<file path="config.mk">
export PLATFORM = asap7
export DESIGN_NAME = rr_mux8
export DESIGN_NICKNAME = d
export VERILOG_FILES = /design/src/rtl/rr_mux8.sv
export SDC_FILE = /design/constraint.sdc
export NUM_CORES = 1
export LEC_CHECK = 0
export ABC_AREA = 1
export CORE_MARGIN = 1.5
export CORE_UTILIZATION = 45
export CORNER = TC
export DETAILED_ROUTE_END_ITERATION = 7
export DONT_BUFFER_PORTS = 1
export PLACE_DENSITY = 0.71
export RECOVER_POWER = 25
export SLEW_MARGIN = 20
export SYNTH_ARGS = -nofsm -noshare
export SYNTH_HDL_FRONTEND = slang
export SYNTH_SLANG_ARGS = --single-unit
</file>
<file path="constraint.sdc">
# times in ps, capacitances in fF
create_clock -name clk -period 504 [get_ports clk]
set_input_delay 100.8 -clock clk [delete_from_list [all_inputs] [get_ports clk]]
set_output_delay 100.8 -clock clk [all_outputs]
set_load 0.5 [all_outputs]
</file>
<file path="src/rtl/rr_mux8.sv">
// rr_mux8: 8-channel round-robin 1-bit multiplexer with per-grant hold time.
module rr_mux8 #(
  parameter int unsigned HOLD = 1
) (
  input  logic       clk,
  input  logic       rst_n,
  input  logic [7:0] din,
  input  logic [7:0] req,
  input  logic       en,
  output logic       dout,
  output logic [2:0] sel,
  output logic       dout_vld,
  output logic [7:0] ack,
  output logic       busy
);

  localparam int unsigned NCH = 8;
  localparam int unsigned SW  = 3;
  localparam int unsigned CW  = 4;

  typedef enum logic {IDLE, GRANT} state_t;

  state_t         state, state_nxt;
  logic [SW-1:0]  ptr, ptr_nxt;
  logic [CW-1:0]  cnt, cnt_nxt;
  logic [SW-1:0]  sel_nxt;
  logic           dout_nxt;
  logic           vld_nxt;
  logic [NCH-1:0] ack_nxt;
  logic           busy_nxt;

  logic [SW-1:0]  scan_base_c;
  logic [SW-1:0]  pick_c;
  logic           pick_vld_c;
  logic           grant_end_c;
  logic           start_c;

  // Scan starts at ptr when idle, at sel+1 (the pointer being loaded) at grant end.
  assign scan_base_c = (state == GRANT) ? (sel + SW'(1)) : ptr;
  assign grant_end_c = (state == GRANT) && ((cnt == '0) || !req[sel]);
  assign start_c     = ((state == IDLE) || grant_end_c) && en && pick_vld_c;

  // Round-robin arbiter: first requesting channel at or after scan_base_c.
  always_comb begin
    logic [SW-1:0] idx;
    idx        = '0;
    pick_c     = '0;
    pick_vld_c = 1'b0;
    for (int i = NCH - 1; i >= 0; i--) begin
      idx = scan_base_c + SW'(i);
      if (req[idx]) begin
        pick_c     = idx;
        pick_vld_c = 1'b1;
      end
    end
  end

  // State register.
  always_ff @(posedge clk or negedge rst_n) begin
    if (!rst_n) state <= IDLE;
    else        state <= state_nxt;
  end

  // Next-state logic.
  always_comb begin
    state_nxt = state;
    case (state)
      IDLE:    if (en && pick_vld_c) state_nxt = GRANT;
      GRANT:   if (grant_end_c && !(en && pick_vld_c)) state_nxt = IDLE;
      default: state_nxt = IDLE;
    endcase
  end

  // Next values for pointer, hold counter and registered outputs.
  always_comb begin
    ptr_nxt  = ptr;
    cnt_nxt  = cnt;
    sel_nxt  = sel;
    dout_nxt = dout;
    vld_nxt  = dout_vld;
    ack_nxt  = ack;
    busy_nxt = (state_nxt == GRANT);
    if (grant_end_c) ptr_nxt = sel + SW'(1);
    if (start_c) begin
      sel_nxt  = pick_c;
      dout_nxt = din[pick_c];
      vld_nxt  = 1'b1;
      ack_nxt  = NCH'(1) << pick_c;
      cnt_nxt  = CW'(HOLD - 1);
    end else if (grant_end_c) begin
      vld_nxt = 1'b0;
      ack_nxt = '0;
    end else if (state == GRANT) begin
      dout_nxt = din[sel];
      if (cnt != '0) cnt_nxt = cnt - CW'(1);
    end
  end

  // Datapath and output registers.
  always_ff @(posedge clk or negedge rst_n) begin
    if (!rst_n) begin
      ptr      <= '0;
      cnt      <= '0;
      sel      <= '0;
      dout     <= 1'b0;
      dout_vld <= 1'b0;
      ack      <= '0;
      busy     <= 1'b0;
    end else begin
      ptr      <= ptr_nxt;
      cnt      <= cnt_nxt;
      sel      <= sel_nxt;
      dout     <= dout_nxt;
      dout_vld <= vld_nxt;
      ack      <= ack_nxt;
      busy     <= busy_nxt;
    end
  end

endmodule

</file>
* Yosys cells after proc, flatten, opt, wreduce, memory -nomap -nowiden
Index checks and enable logic that the tools add are counted.
** Word-level totals
- Flip-flop bits (word level) :: 21
- Input bits :: 19
- Output and inout bits :: 14
- Logic and storage cells :: 98
** Operators by class
- Add/subtract/negate cells :: 9
- Reduce and logical (&&, ||, !) cells :: 16
- Equality and inequality tests :: 1
- Mux-type cells :: 53
- Shift-type cells :: 1
- Bitwise logic cells :: 1
- $lt $le $gt $ge :: 10
** Operator list (number)
- 3-bit by 4-bit < comparator with 1-bit output (second input constant) :: 10
- 1-bit binary-select mux with 3-bit select :: 11
- 3-bit 2-to-1 mux :: 9
- 1-bit 2-to-1 mux :: 26
- 4-bit 2-to-1 mux :: 4
- 8-bit 2-to-1 mux :: 2
- 3-bit adder (second input constant) :: 4
- 1-bit by 3-bit << shifter with 8-bit output (first input constant) :: 1
- 3-bit by 1-bit adder with 3-bit output (second input constant) :: 2
- 3-bit by 2-bit adder with 3-bit output (second input constant) :: 2
- 2-bit nonzero test :: 3
- 1-bit logical AND :: 5
- 4-bit zero test :: 1
- 4-bit nonzero test :: 1
- 4-bit by 1-bit subtractor with 4-bit output (second input constant) :: 1
- 3-bit AND reduction :: 1
- 1-bit zero test :: 2
- 1-bit logical OR :: 2
- 2-bit by 1-bit != test with 1-bit output (second input constant) :: 1
- 1-bit one-hot mux with 2 select lines :: 1
- 2-bit AND reduction :: 1
- 1-bit NOT :: 1

* Depth between registers and ports, before layout
Gate-level depths: netlist of run 1.
- Depth in word-level cells :: 18
- Gate-level depth with buffers :: 21
- Gate-level depth less buffers :: 20

* Worst setup path after synthesis of run 1
Ideal clock, no wire load.
- Path kind :: register to register
- Start point :: reg sel[0]
- End point :: reg dout
- Path buffers :: 1
- Arrival time :: 435.7 ps
- Path slack :: 45.6 ps
- Data required time :: 481.3 ps
- Period minus slack after synthesis :: 458.4 ps
- Cell stages (with the launch flop) :: 18
- Setup time :: 22.7 ps
- Cells stage by stage :: DFFASRHQNx1 -> BUFx6f -> NOR2x2 -> NAND2x1 -> NAND2x1 -> AOI21x1 -> XNOR2x2 -> AO21x2 -> NAND2x2 -> AO21x1 -> INVx1 -> NAND2x1 -> AOI21x1 -> OAI21x1 -> OAI21x1 -> NAND2x1 -> AOI21x1 -> AOI21x1
** On the way
- Word-level cells in the longest chain between the ends :: 16
- Elaborated cells on any way between the ends :: 59
- Those cells by class :: 8 x add/sub; 1 x eq/ne; 42 x mux; 8 x reduce/logical
** Ends and longest elaborated chain
- start: declaration :: RTL line 11 : output logic [2:0] sel,
- start signal: assignment :: RTL line 112 : sel <= sel_nxt;
- 3-bit by 1-bit adder with 3-bit output :: RTL line 39 : assign scan_base_c = (state == GRANT) ? (sel + SW'(1)) : ptr;
- 3-bit 2-to-1 mux :: RTL line 39
- 3-bit adder :: RTL line 50 : idx = scan_base_c + SW'(i);
- 1-bit binary-select mux with 3-bit select :: RTL line 51 : if (req[idx]) begin
- 1-bit 2-to-1 mux (implied by the code) :: RTL line 51
- 3-bit 2-to-1 mux / 1-bit 2-to-1 mux (equally long branches) (8 in a row) :: RTL line 51
- 1-bit binary-select mux with 3-bit select / 1-bit logical AND (equally long branches) :: RTL line 86, 41
- 1-bit 2-to-1 mux (implied by the code), or another cell as far along :: RTL line 86 : dout_nxt = din[pick_c];
- 1-bit 2-to-1 mux / 2-bit AND reduction (equally long branches)
- end signal: assignment :: RTL line 113 : dout <= dout_nxt;
- end: declaration :: RTL line 10 : output logic dout,
Several ways; a longest one is shown, not always the timed one. The select of a mux whose other input is x is not followed.
A chain may end at the register's enable or synchronous reset.

* Final worst setup path of run 1
Same ends and word-level chain as after synthesis.

==> metrics.txt, run 1 <==
# TYPE chip_impl_metric gauge
chip_impl_metric{name="tritoncts.num_buffers",unit=""} 3
chip_impl_info{name="cp-start-kind",value="flop"} 1
chip_impl_metric{name="final_max_slew_viol_count",unit=""} 0
chip_impl_metric{name="skew",unit="ps"} 5.76
chip_impl_info{name="synth_area_leader_cell",value="DFFASRHQNx1_ASAP7_75t_R"} 1
chip_impl_info{name="tritoncts",value="built"} 1
chip_impl_metric{name="detail_routed_via_count_per_cell",unit=""} 6.43
chip_impl_info{name="synth.top_cells.by_area",value="DFFASRHQNx1_ASAP7_75t_R 21%, OAI21x1_ASAP7_75t_R 11%, NOR2x1_ASAP7_75t_R 9.8%"} 1
chip_impl_metric{name="ios",unit=""} 33
chip_impl_info{name="cts.root.buffer_cell",value="BUFx2_ASAP7_75t_R"} 1
chip_impl_metric{name="synth_sequential_area_ratio",unit="%"} 20.8
chip_impl_metric{name="areaGrowthSynthToFinish",unit="%"} 11.4
chip_impl_metric{name="syn-mean-instance-area",unit="um2"} 0.115
chip_impl_metric{name="insertion_delay",unit="ps"} 48
chip_impl_metric{name="yosys_warnings",unit=""} 1
chip_impl_metric{name="detail_route.wirelength.m2",unit="um"} 284
chip_impl_metric{name="dp_hpwl",unit="um"} 646
chip_impl_info{name="post-synth-top-count-cell",value="INVx1_ASAP7_75t_R"} 1
chip_impl_metric{name="grt_start_max_net_pins",unit=""} 22
chip_impl_metric{name="fin_nets",unit=""} 396
chip_impl_metric{name="core",unit="um2"} 81.8
chip_impl_metric{name="starting_utilization_of_the_core_area",unit="%"} 46.8
chip_impl_metric{name="drc",unit=""} 0
chip_impl_info{name="min_path_type",value="input pin to asynchronous set/reset pin"} 1
chip_impl_metric{name="layoutNonFillerInstCount",unit=""} 442
chip_impl_metric{name="synthesis.instances",unit=""} 334
chip_impl_metric{name="synth_async_sr_flop_share",unit="%"} 100
chip_impl_metric{name="grt-ovfl-total",unit=""} 0
chip_impl_metric{name="worst_pin_slew",unit="ps"} 73.0
chip_impl_metric{name="hold_viol",unit=""} 0
chip_impl_metric{name="setup_viol_count_final",unit=""} 0
chip_impl_metric{name="cts-root-to-sink-buffers",unit=""} 2
chip_impl_metric{name="m4WireLength",unit="um"} 99
chip_impl_info{name="result_of_the_run",value="finished clean"} 1
chip_impl_metric{name="max_cap_violations",unit=""} 0
chip_impl_metric{name="yosysTopAreaCellShare",unit="%"} 20.8
chip_impl_metric{name="layout-drive-gt1-share",unit="%"} 23.7
chip_impl_info{name="timing_worst_setup_path_type",value="flop to flop"} 1
chip_impl_metric{name="dp.cells",unit=""} 425
chip_impl_info{name="cp-end-kind",value="flop"} 1
chip_impl_metric{name="via_count_of_the_first_global_routing_pass",unit=""} 2552
chip_impl_metric{name="place.gp.congestion",unit=""} 0.557
chip_impl_metric{name="dieWidth",unit="um"} 12.2
chip_impl_metric{name="port_buffers",unit=""} 0
chip_impl_metric{name="grt_first_pass_wirelength",unit="mm"} 1.22
chip_impl_metric{name="timing.slew.headroom",unit="%"} 77.2
chip_impl_metric{name="rows",unit=""} 33
chip_impl_metric{name="postRouteAntennaNets",unit=""} 0
chip_impl_metric{name="floorplan.die.height",unit="um"} 12.2
chip_impl_metric{name="drt_wl_total",unit="um"} 760
chip_impl_metric{name="first_pass_iters",unit=""} 3
chip_impl_metric{name="timing.critical_path.required",unit="ps"} 537
chip_impl_metric{name="clock_sinks",unit=""} 21
chip_impl_metric{name="total_number_of_vias",unit=""} 2844
chip_impl_metric{name="synth_area",unit="um2"} 38.3
chip_impl_metric{name="track_usage",unit="%"} 6.21
chip_impl_metric{name="dr_wl_m3",unit="um"} 359
chip_impl_metric{name="final.min_clock_period",unit="ps"} 484
chip_impl_metric{name="design.die.area",unit="um2"} 150
chip_impl_metric{name="antenna_cells",unit=""} 0
chip_impl_metric{name="postSynthRegisterBits",unit=""} 21
chip_impl_info{name="ys.flop_type",value="DFFASRHQNx1_ASAP7_75t_R"} 1
chip_impl_metric{name="clkTransAtPathRegs",unit="ps"} 39
chip_impl_metric{name="cp_max_fo",unit=""} 13
chip_impl_metric{name="post_drt_wl_per_cell",unit="um"} 1.72
chip_impl_metric{name="synth_cell_types",unit=""} 35
chip_impl_metric{name="n_fill_cell",unit=""} 452
chip_impl_metric{name="cts.htree.levels",unit=""} 1
chip_impl_metric{name="arrival",unit="ps"} 517
chip_impl_info{name="cell_types_with_the_highest_counts_after_synthesis",value="50 x INVx1_ASAP7_75t_R, 43 x NOR2x1_ASAP7_75t_R, 41 x NAND2x1_ASAP7_75t_R"} 1
chip_impl_metric{name="drt_iter0_markers",unit=""} 55
chip_impl_metric{name="layout_worst_path_cycle_share",unit="%"} 96.0
chip_impl_metric{name="max_freq",unit="MHz"} 2070
==> worst paths after layout <==
| kind | slack, ps | cells after the start | from | to |
|---|---|---|---|---|
| min reg2reg | 56 | 1 | cnt[3] | cnt[3] |
| max | 20 | 19 | sel[0] | dout |
| max in group asynchronous | 463 | 0 | rst_n | sel[1] |
| min | 21 | 0 | rst_n | ack[5] |
| min in group clk | 56 | 1 | cnt[3] | cnt[3] |
| max reg2reg | 20 | 19 | sel[0] | dout |
==> cell usage in the layout, fill, tap and decap left out, drive strengths merged <==
| cell type | count |
|---|---|
| AOI21 | 31 |
| AND4 | 1 |
| XNOR2 | 3 |
| TIEHI | 21 |
| NAND2 | 52 |
| DFFASRHQN | 21 |
| OA21 | 10 |
| AO22 | 4 |
| XOR2 | 5 |
| BUF | 28 |
| OAI21 | 37 |
| AND2 | 13 |
| OA211 | 2 |
| AO21 | 24 |
| INV | 58 |
| AND5 | 1 |
| NOR2 | 49 |
| AOI211 | 1 |
| OR3 | 2 |
| AND3 | 2 |
| AO221 | 3 |
| AO32 | 5 |
| OA22 | 1 |
| NAND3 | 2 |
==> layer usage <==
layer	vias up	share of wire, %	track usage, %
M1	1151	-	-
M2	1516	37	14.6
M3	158	47	12.1
M4	19	13	2.55
M5	0	2.1	0.821
M6	0	0	0
M7	-	0	0
==> through the flow <==
step                      util [%]  hold WS (ps)  area (um2)  TNS (ps)  setup slack, ps
after floorplan                  -          53.3        39.2         0             45.6
after global placement        50.2          57.3        41.0         0             9.26
after detailed placement      50.2          58.3        41.0         0             1.18
after CTS                     50.9          22.4        41.6         0             4.21
after global routing          52.2          17.2        42.7    -0.783           -0.783
final                         52.2          21.1        42.7         0             20.4
==> final cells by class <==
class                      instances  area (um2)  share of cell area [%]
tap                               66        1.92                    4.51
inverter                          58        2.83                    6.63
timing repair buffer              24        2.22                    5.19
sequential                        21        7.96                    18.7
tie                               21       0.919                    2.15
multi-input combinational        248        26.4                    61.9
clock buffer                       4       0.423                   0.991
==> registers in the layout (all words and copies together), names as in the netlist <==
name and flops:
ptr 3, ack 8, dout_vld 1, cnt 4, sel 3, busy 1, dout 1
==> cells by family after synthesis <==
family | share of synthesized area, %
simple gates | 31.1
flops | 20.8
other cells | 0.114
compound gates | 34.1
xor+xnor | 3.39
buf+inv | 10.5
==> critical path, stage by stage (launching register included) <==
cell and delay, ps:
DFFASRHQNx1_ASAP7_75t_R 80, BUFx3_ASAP7_75t_R 33, NOR2x2_ASAP7_75t_R 13, NOR2x2_ASAP7_75t_R 32
NAND2x2_ASAP7_75t_R 38, NAND2x2_ASAP7_75t_R 28, NAND2x1_ASAP7_75t_R 27, INVx1_ASAP7_75t_R 14
OAI21x1_ASAP7_75t_R 23, NAND2x2_ASAP7_75t_R 17, AOI21x1_ASAP7_75t_R 21, INVx1_ASAP7_75t_R 13
OAI21x1_ASAP7_75t_R 14, NAND2x1_ASAP7_75t_R 11, AOI21x1_ASAP7_75t_R 14, OAI21x1_ASAP7_75t_R 15
BUFx3_ASAP7_75t_R 28, AOI21x1_ASAP7_75t_R 16, OAI21x1_ASAP7_75t_R 12, AOI21x1_ASAP7_75t_R 13
==> timing repair <==
item,in CTS,in global routing
setup buffers,2,10
cloned,0,1
gates resized for setup,0,2
pin swaps,2,4
setup endpoints to repair,1,5
hold buffers,0,0
Power of run 1 is not shown: default switching activity piles up to over one toggle a cycle in this logic, so the estimate is an artifact.
==> run 2: changes to the inputs <==
ABC_AREA = not set   (was 1)
==> run 2 against run 1 <==
  * Utilization down 0.21 points
  * Die area down 11%
  * Wire length down 2.9%
  * Non-clock buffer count unchanged
  * Synthesized cell count down 19%
  * Design area down 13%
  * Critical path depth down 5
  * Via count down 4.3%
  * Worst setup slack worse by 15 ps
  * Largest cell class unchanged
  * Highest routed layer unchanged
==> metrics.txt, run 2 <==
# TYPE chip_impl_metric gauge
chip_impl_info{name="tritoncts",value="built"} 1
chip_impl_metric{name="first_pass_iters",unit=""} 4
chip_impl_metric{name="postRouteAntennaNets",unit=""} 0
chip_impl_metric{name="setup_viol_count_final",unit=""} 0
chip_impl_metric{name="areaGrowthSynthToFinish",unit="%"} 12.4
chip_impl_metric{name="syn-mean-instance-area",unit="um2"} 0.122
chip_impl_metric{name="cts-root-to-sink-buffers",unit=""} 2
chip_impl_info{name="cell_types_with_the_highest_counts_after_synthesis",value="29 x AO21x1_ASAP7_75t_R, 28 x INVx1_ASAP7_75t_R, 21 x DFFASRHQNx1_ASAP7_75t_R"} 1
chip_impl_metric{name="worst_pin_slew",unit="ps"} 107
chip_impl_metric{name="max_freq",unit="MHz"} 2000
chip_impl_info{name="ys.flop_type",value="DFFASRHQNx1_ASAP7_75t_R"} 1
chip_impl_metric{name="timing.slew.headroom",unit="%"} 66.4
chip_impl_info{name="result_of_the_run",value="finished clean"} 1
chip_impl_info{name="cts.root.buffer_cell",value="BUFx2_ASAP7_75t_R"} 1
chip_impl_metric{name="ios",unit=""} 33
chip_impl_metric{name="clock_sinks",unit=""} 21
chip_impl_metric{name="grt-ovfl-total",unit=""} 0
chip_impl_metric{name="synth_cell_types",unit=""} 40
chip_impl_metric{name="cp_max_fo",unit=""} 10
chip_impl_info{name="min_path_type",value="input pin to asynchronous set/reset pin"} 1
chip_impl_info{name="synth_area_leader_cell",value="DFFASRHQNx1_ASAP7_75t_R"} 1
chip_impl_metric{name="arrival",unit="ps"} 542
chip_impl_metric{name="postCtsHoldBufs",unit=""} 0
chip_impl_metric{name="clkTransAtPathRegs",unit="ps"} 35
chip_impl_info{name="cp-end-kind",value="flop"} 1
chip_impl_metric{name="insertion_delay",unit="ps"} 47
chip_impl_metric{name="synth_sequential_area_ratio",unit="%"} 24.1
chip_impl_metric{name="rows",unit=""} 31
chip_impl_metric{name="multi_input_area",unit="um2"} 22.3
chip_impl_info{name="timing_worst_setup_path_type",value="flop to flop"} 1
chip_impl_metric{name="drc",unit=""} 0
chip_impl_metric{name="seqCellArea",unit="um2"} 7.96
chip_impl_metric{name="place.gp.congestion",unit=""} 0.552
chip_impl_metric{name="finalHoldWorstSlack",unit="ps"} 23.2
chip_impl_metric{name="starting_utilization_of_the_core_area",unit="%"} 46.2
chip_impl_metric{name="cpPeakStageDelay",unit="ps"} 73
chip_impl_info{name="mostFrequentLayoutCells",value="27 x INVx1_ASAP7_75t_R, 27 x AO21x1_ASAP7_75t_R, 21 x DFFASRHQNx1_ASAP7_75t_R, 21 x TIEHIx1_ASAP7_75t_R, 20 x OR2x2_ASAP7_75t_R"} 1
chip_impl_info{name="cp-start-kind",value="flop"} 1
chip_impl_metric{name="detail_routed_via_count_per_cell",unit=""} 7.42
chip_impl_metric{name="largest_register_ffs",unit=""} 8
chip_impl_metric{name="port_buffers",unit=""} 0
chip_impl_info{name="synth.top_cells.by_area",value="DFFASRHQNx1_ASAP7_75t_R 24%, AO21x1_ASAP7_75t_R 7.7%, OA211x2_ASAP7_75t_R 6.7%"} 1
chip_impl_metric{name="core",unit="um2"} 71.4
chip_impl_metric{name="fin_nets",unit=""} 325
chip_impl_metric{name="skew",unit="ps"} 4.29
chip_impl_info{name="layout_top_registers",value="ack (8), cnt (4)"} 1
chip_impl_metric{name="timing.setup.tns",unit="ps"} 0
chip_impl_metric{name="yosys_warnings",unit=""} 1
chip_impl_metric{name="track_usage",unit="%"} 6.31
chip_impl_metric{name="synth_async_sr_flop_share",unit="%"} 100
chip_impl_metric{name="worst_r2r_path_depth",unit=""} 14
chip_impl_metric{name="final_max_slew_viol_count",unit=""} 0
chip_impl_metric{name="tritoncts.num_buffers",unit=""} 3
chip_impl_metric{name="timing.critical_path.required",unit="ps"} 547
chip_impl_info{name="crit_path_cell_trace",value="BUFx3 > NOR2x1 > XNOR2x2 > AOI21x1 > BUFx3 > XNOR2x2 > OR2x2 > AO21x1 > OA21x2 > AO32x1 > OR3x2 > AO211x2 > OA211x2 > OA33x2"} 1
chip_impl_metric{name="grt_start_max_net_pins",unit=""} 22
chip_impl_metric{name="final.min_clock_period",unit="ps"} 499
chip_impl_info{name="rsz0062_at_grt",value="false"} 1
chip_impl_metric{name="total_number_of_vias",unit=""} 2722
chip_impl_metric{name="layout-drive-gt1-share",unit="%"} 37.0
chip_impl_metric{name="layout_worst_path_cycle_share",unit="%"} 99.0
chip_impl_info{name="register_ranked_first_by_flip_flop_count",value="ack"} 1
chip_impl_metric{name="synthesis.instances",unit=""} 271
chip_impl_info{name="post-synth-top-count-cell",value="AO21x1_ASAP7_75t_R"} 1
chip_impl_metric{name="synth_area",unit="um2"} 33.0
chip_impl_metric{name="drt_wl_total",unit="um"} 738
chip_impl_metric{name="design.die.area",unit="um2"} 134
chip_impl_metric{name="via_count_of_the_first_global_routing_pass",unit=""} 2352
chip_impl_metric{name="grt_first_pass_wirelength",unit="mm"} 1.14
chip_impl_metric{name="post_drt_wl_per_cell",unit="um"} 2.01
chip_impl_metric{name="dp_hpwl",unit="um"} 581
chip_impl_metric{name="dieWidth",unit="um"} 11.6
chip_impl_metric{name="cts.htree.levels",unit=""} 1
chip_impl_metric{name="drt_iter0_markers",unit=""} 55
chip_impl_metric{name="hold_viol",unit=""} 0
chip_impl_metric{name="antenna_cells",unit=""} 0
chip_impl_metric{name="yosysTopAreaCellShare",unit="%"} 24.1
chip_impl_metric{name="n_fill_cell",unit=""} 396
chip_impl_metric{name="max_cap_violations",unit=""} 0
chip_impl_info{name="slowest_stage",value="DFFASRHQNx1_ASAP7_75t_R"} 1
chip_impl_metric{name="postSynthRegisterBits",unit=""} 21
chip_impl_metric{name="floorplan.die.height",unit="um"} 11.6
## run 2: cell count changes in the layout (fill, tap and decap cells not counted), sizes merged, moves of 8 or more
cell and change:
OR3 +10, AOI21 -24, INV -29, OAI22 +8
OA211 +17, AND3 +9, OAI21 -31, NOR2 -42
OR2 +20, NAND2 -32
## run 2: area by class of cell
class	instances	area share [%]
Clock buffer	4	0.786
Inverter	29	3.58
Tie cell	21	2.48
Multi-Input combinational cell	206	60.1
Sequential cell	21	21.5
Timing Repair Buffer	24	6.72
Tap cell	62	4.87
## run 2: final timing paths
kind	slack, ps	to	startpoint
worst max-delay path	5	dout	sel[1]
worst min-delay path	23	ptr[0]	rst_n
worst max register to register	5	dout	sel[1]
worst min register to register	55	ack[6]	ack[6]
max in group asynchronous	464	sel[1]	rst_n
min in group clk	55	ack[6]	ack[6]
## run 2: per-stage QoR
| stage | setup WS [ps] | utilization [%] | instances | instance area [um2] |
|---|---|---|---|---|
| after floorplan | 8.94 | - | 291 | 33.9 |
| after global placement | 9.79 | 49.7 | 353 | 35.5 |
| after detailed placement | 4.76 | 49.7 | 353 | 35.5 |
| after CTS | 0.774 | 50.3 | 358 | 35.9 |
| after global routing | 0.0392 | 52.0 | 367 | 37.1 |
| final | 5.21 | 52.0 | 367 | 37.1 |
## run 2: cells by family after synthesis
logic type | after synthesis | share of synthesized area, %
AOI/OAI and AO/OA | 108 | 38.1
xor gates and xnor gates | 9 | 4.51
buffers and inverters | 43 | 8.48
DFF | 21 | 24.1
other | 1 | 0.133
and+or+nand+nor | 89 | 24.6
## run 2: metal layers
| layer | wire (um) | GRT usage, % |
|---|---|---|
| M6 | 0 | 0 |
| M7 | 0 | 0 |
| M2 | 270 | 15.2 |
| M3 | 355 | 12.1 |
| M4 | 87 | 1.98 |
| M5 | 25 | 1.43 |
## run 2: repair_timing
| action | CTS | global route |
|---|---|---|
| setup buffers | 1 | 8 |
| gates resized for setup | 3 | 7 |
| pin swaps | 2 | 12 |
| endpoints found under the setup margin | 1 | 3 |
| gates cloned | 0 | 1 |
## run 2: critical path: cells and delay by family, from the launching register on
family / cells / cell delay (ps)
AND/OR/NAND/NOR: 3 / 86
XOR/XNOR: 2 / 80
AO/OA/AOI/OAI: 7 / 193
buffers and inverters: 2 / 60
flip-flops: 1 / 73
Power of run 2 is left out for the same reason.
==> run 3: changes to the inputs <==
ABC_AREA = 1   (was not set)
CORE_UTILIZATION = 42   (was 45)
PLACE_DENSITY = 0.68   (was 0.71)
==> run 3 against run 2 <==
  * Utilization fell by 2.9 points
  * Count of clock-buffer cells in the layout did not move
  * Worst setup slack improved by 13 ps
  * Fmax rose by 2.8%
  * Wire length rose by 10%
  * Critical path depth rose by 3
  * Sequential share of layout area fell by 2.8 points
  * Cell count rose by 20%
  * Non-clock buffer count fell by 1
  * Die area rose by 18%
  * Register-to-register slack improved by 13 ps
  * Clock skew rose by 1.1 ps
  * Critical endpoint unchanged
==> metrics.txt, run 3 (synthesis gave the netlist of run 1 again) <==
# TYPE chip_impl_metric gauge
chip_impl_metric{name="clock_sinks",unit=""} 21
chip_impl_info{name="tritoncts",value="built"} 1
chip_impl_metric{name="max_freq",unit="MHz"} 2060
chip_impl_metric{name="via_count_of_the_first_global_routing_pass",unit=""} 2571
chip_impl_metric{name="drt_wl_total",unit="um"} 813
chip_impl_metric{name="port_buffers",unit=""} 0
chip_impl_metric{name="core",unit="um2"} 87.2
chip_impl_metric{name="clkTransAtPathRegs",unit="ps"} 39
chip_impl_metric{name="fin_nets",unit=""} 394
chip_impl_metric{name="grt_start_max_net_pins",unit=""} 22
chip_impl_info{name="cts.root.buffer_cell",value="BUFx2_ASAP7_75t_R"} 1
chip_impl_metric{name="n_fill_cell",unit=""} 462
chip_impl_info{name="cp-end-kind",value="flop"} 1
chip_impl_metric{name="largest_register_ffs",unit=""} 8
chip_impl_metric{name="first_pass_iters",unit=""} 4
chip_impl_metric{name="cts-root-to-sink-buffers",unit=""} 2
chip_impl_metric{name="final.min_clock_period",unit="ps"} 485
chip_impl_info{name="register_ranked_first_by_flip_flop_count",value="ack"} 1
chip_impl_metric{name="multi_input_area",unit="um2"} 26.4
chip_impl_metric{name="worst_pin_slew",unit="ps"} 88.5
chip_impl_metric{name="max_cap_violations",unit=""} 0
chip_impl_metric{name="m4WireLength",unit="um"} 95
chip_impl_metric{name="tritoncts.num_buffers",unit=""} 3
chip_impl_metric{name="antenna_cells",unit=""} 0
chip_impl_metric{name="total_number_of_vias",unit=""} 2944
chip_impl_metric{name="design.die.area",unit="um2"} 158
chip_impl_info{name="layout_top_registers",value="ack (8), cnt (4)"} 1
chip_impl_metric{name="timing.slew.headroom",unit="%"} 72.3
chip_impl_metric{name="layout-drive-gt1-share",unit="%"} 24.1
chip_impl_metric{name="timing.setup.tns",unit="ps"} 0
chip_impl_info{name="timing_worst_setup_path_type",value="flop to flop"} 1
chip_impl_metric{name="insertion_delay",unit="ps"} 49
chip_impl_metric{name="timing.critical_path.required",unit="ps"} 552
chip_impl_metric{name="track_usage",unit="%"} 6.13
chip_impl_metric{name="dieWidth",unit="um"} 12.6
chip_impl_metric{name="postCtsHoldBufs",unit=""} 0
chip_impl_metric{name="seqCellArea",unit="um2"} 7.96
chip_impl_metric{name="cp_max_fo",unit=""} 14
chip_impl_metric{name="cts.htree.levels",unit=""} 1
chip_impl_info{name="result_of_the_run",value="finished clean"} 1
chip_impl_metric{name="dp_hpwl",unit="um"} 681
chip_impl_metric{name="starting_utilization_of_the_core_area",unit="%"} 43.9
chip_impl_metric{name="layout_worst_path_cycle_share",unit="%"} 96.3
chip_impl_metric{name="place.gp.congestion",unit=""} 0.580
chip_impl_metric{name="detail_routed_via_count_per_cell",unit=""} 6.66
chip_impl_metric{name="finish.utilization",unit="%"} 49.0
chip_impl_info{name="layout_commonest_cell",value="INVx1_ASAP7_75t_R"} 1
chip_impl_metric{name="floorplan.die.height",unit="um"} 12.6
chip_impl_metric{name="post_drt_wl_per_cell",unit="um"} 1.84
chip_impl_metric{name="detail_route.wirelength.m2",unit="um"} 304
chip_impl_metric{name="drt_iter0_markers",unit=""} 102
chip_impl_metric{name="setup_viol_count_final",unit=""} 0
chip_impl_metric{name="grt_first_pass_wirelength",unit="mm"} 1.29
chip_impl_metric{name="arrival",unit="ps"} 533
chip_impl_info{name="min_path_type",value="input pin to asynchronous set/reset pin"} 1
chip_impl_metric{name="postRouteAntennaNets",unit=""} 0
chip_impl_metric{name="areaGrowthSynthToFinish",unit="%"} 11.6
chip_impl_metric{name="ios",unit=""} 33
chip_impl_info{name="mostFrequentLayoutCells",value="50 x INVx1_ASAP7_75t_R, 43 x NOR2x1_ASAP7_75t_R, 40 x NAND2x1_ASAP7_75t_R"} 1
chip_impl_metric{name="final_max_slew_viol_count",unit=""} 0
chip_impl_metric{name="hold_viol",unit=""} 0
chip_impl_metric{name="rows",unit=""} 34
chip_impl_info{name="cp-start-kind",value="flop"} 1
chip_impl_metric{name="dr_wl_m3",unit="um"} 387
chip_impl_metric{name="drc",unit=""} 0
chip_impl_metric{name="grt-ovfl-total",unit=""} 0
chip_impl_metric{name="skew",unit="ps"} 5.37
==> run 3: changes by cell type in the layout (fill, tap and decap cells not counted), sizes merged, moves of 8 or more <==
| cell | previous run | this run |
|---|---|---|
| AND3 | 11 | 2 |
| AOI21 | 7 | 31 |
| INV | 29 | 58 |
| NAND2 | 20 | 52 |
| NOR2 | 7 | 49 |
| OA211 | 19 | 2 |
| OAI21 | 6 | 36 |
| OAI22 | 8 | 0 |
| OR2 | 20 | 0 |
| OR3 | 12 | 2 |
==> run 3: worst max-delay path: stages (launching register included) <==
cell	delay, ps
DFFASRHQNx1_ASAP7_75t_R	64
BUFx6f_ASAP7_75t_R	30
AND2x4_ASAP7_75t_R	23
NOR2x2_ASAP7_75t_R	32
NAND2x2_ASAP7_75t_R	37
BUFx3_ASAP7_75t_R	25
XNOR2x2_ASAP7_75t_R	40
AO21x2_ASAP7_75t_R	32
NAND2x2_ASAP7_75t_R	23
NOR2x2_ASAP7_75t_R	15
INVx1_ASAP7_75t_R	12
OAI21x1_ASAP7_75t_R	11
OAI21x1_ASAP7_75t_R	46
NOR2x1_ASAP7_75t_R	28
OAI21x1_ASAP7_75t_R	20
NAND2x1_ASAP7_75t_R	13
AOI21x1_ASAP7_75t_R	14
AOI21x1_ASAP7_75t_R	11
==> run 3: final timing paths <==
| path | slack [ps] | cells past startpoint | endpoint | startpoint |
|---|---|---|---|---|
| min in group clk | 56 | 1 | cnt[3] | cnt[3] |
| min | 20 | 0 | cnt[1] | rst_n |
| max reg2reg | 19 | 17 | dout | busy |
| max | 19 | 17 | dout | busy |
| min reg2reg | 56 | 1 | cnt[3] | cnt[3] |
| max in group asynchronous | 464 | 0 | dout_vld | rst_n |
==> run 3: through the flow <==
step           area [um2]  hold WS, ps  setup WS (ps)  std cells
2_1_floorplan        39.2         53.3           45.6        354
3_3_place_gp         41.1         57.8           4.62        426
3_5_place_dp         41.1         58.3          -4.93        426
4_1_cts              41.8         21.7           8.88        433
5_1_grt              42.8         16.9          -2.46        442
6_report             42.8         20.1           18.6        442
==> run 3: what timing repair did <==
item,CTS,global route
pin swaps,1,4
gates resized for setup,0,4
setup buffers,3,9
setup endpoints to repair,1,3
==> run 3: per-layer routing <==
layer	vias up	part of all wire (%)	GRT usage, %
M1	1145	-	-
M2	1594	37	14.5
M3	174	48	11.7
M4	29	12	2.20
M5	2	3.2	1.27
M6	0	0	0
M7	-	0	0
==> run 3: cell type report <==
type / instances / share of cell area [%]
well taps: 68 / 4.64
repair buffers: 23 / 5.32
clock buffers: 4 / 0.989
inverters: 58 / 6.65
tie cells: 21 / 2.15
multi-input cells: 247 / 61.6
flip-flops and latches: 21 / 18.6
Power of run 3 is left out for the same reason.
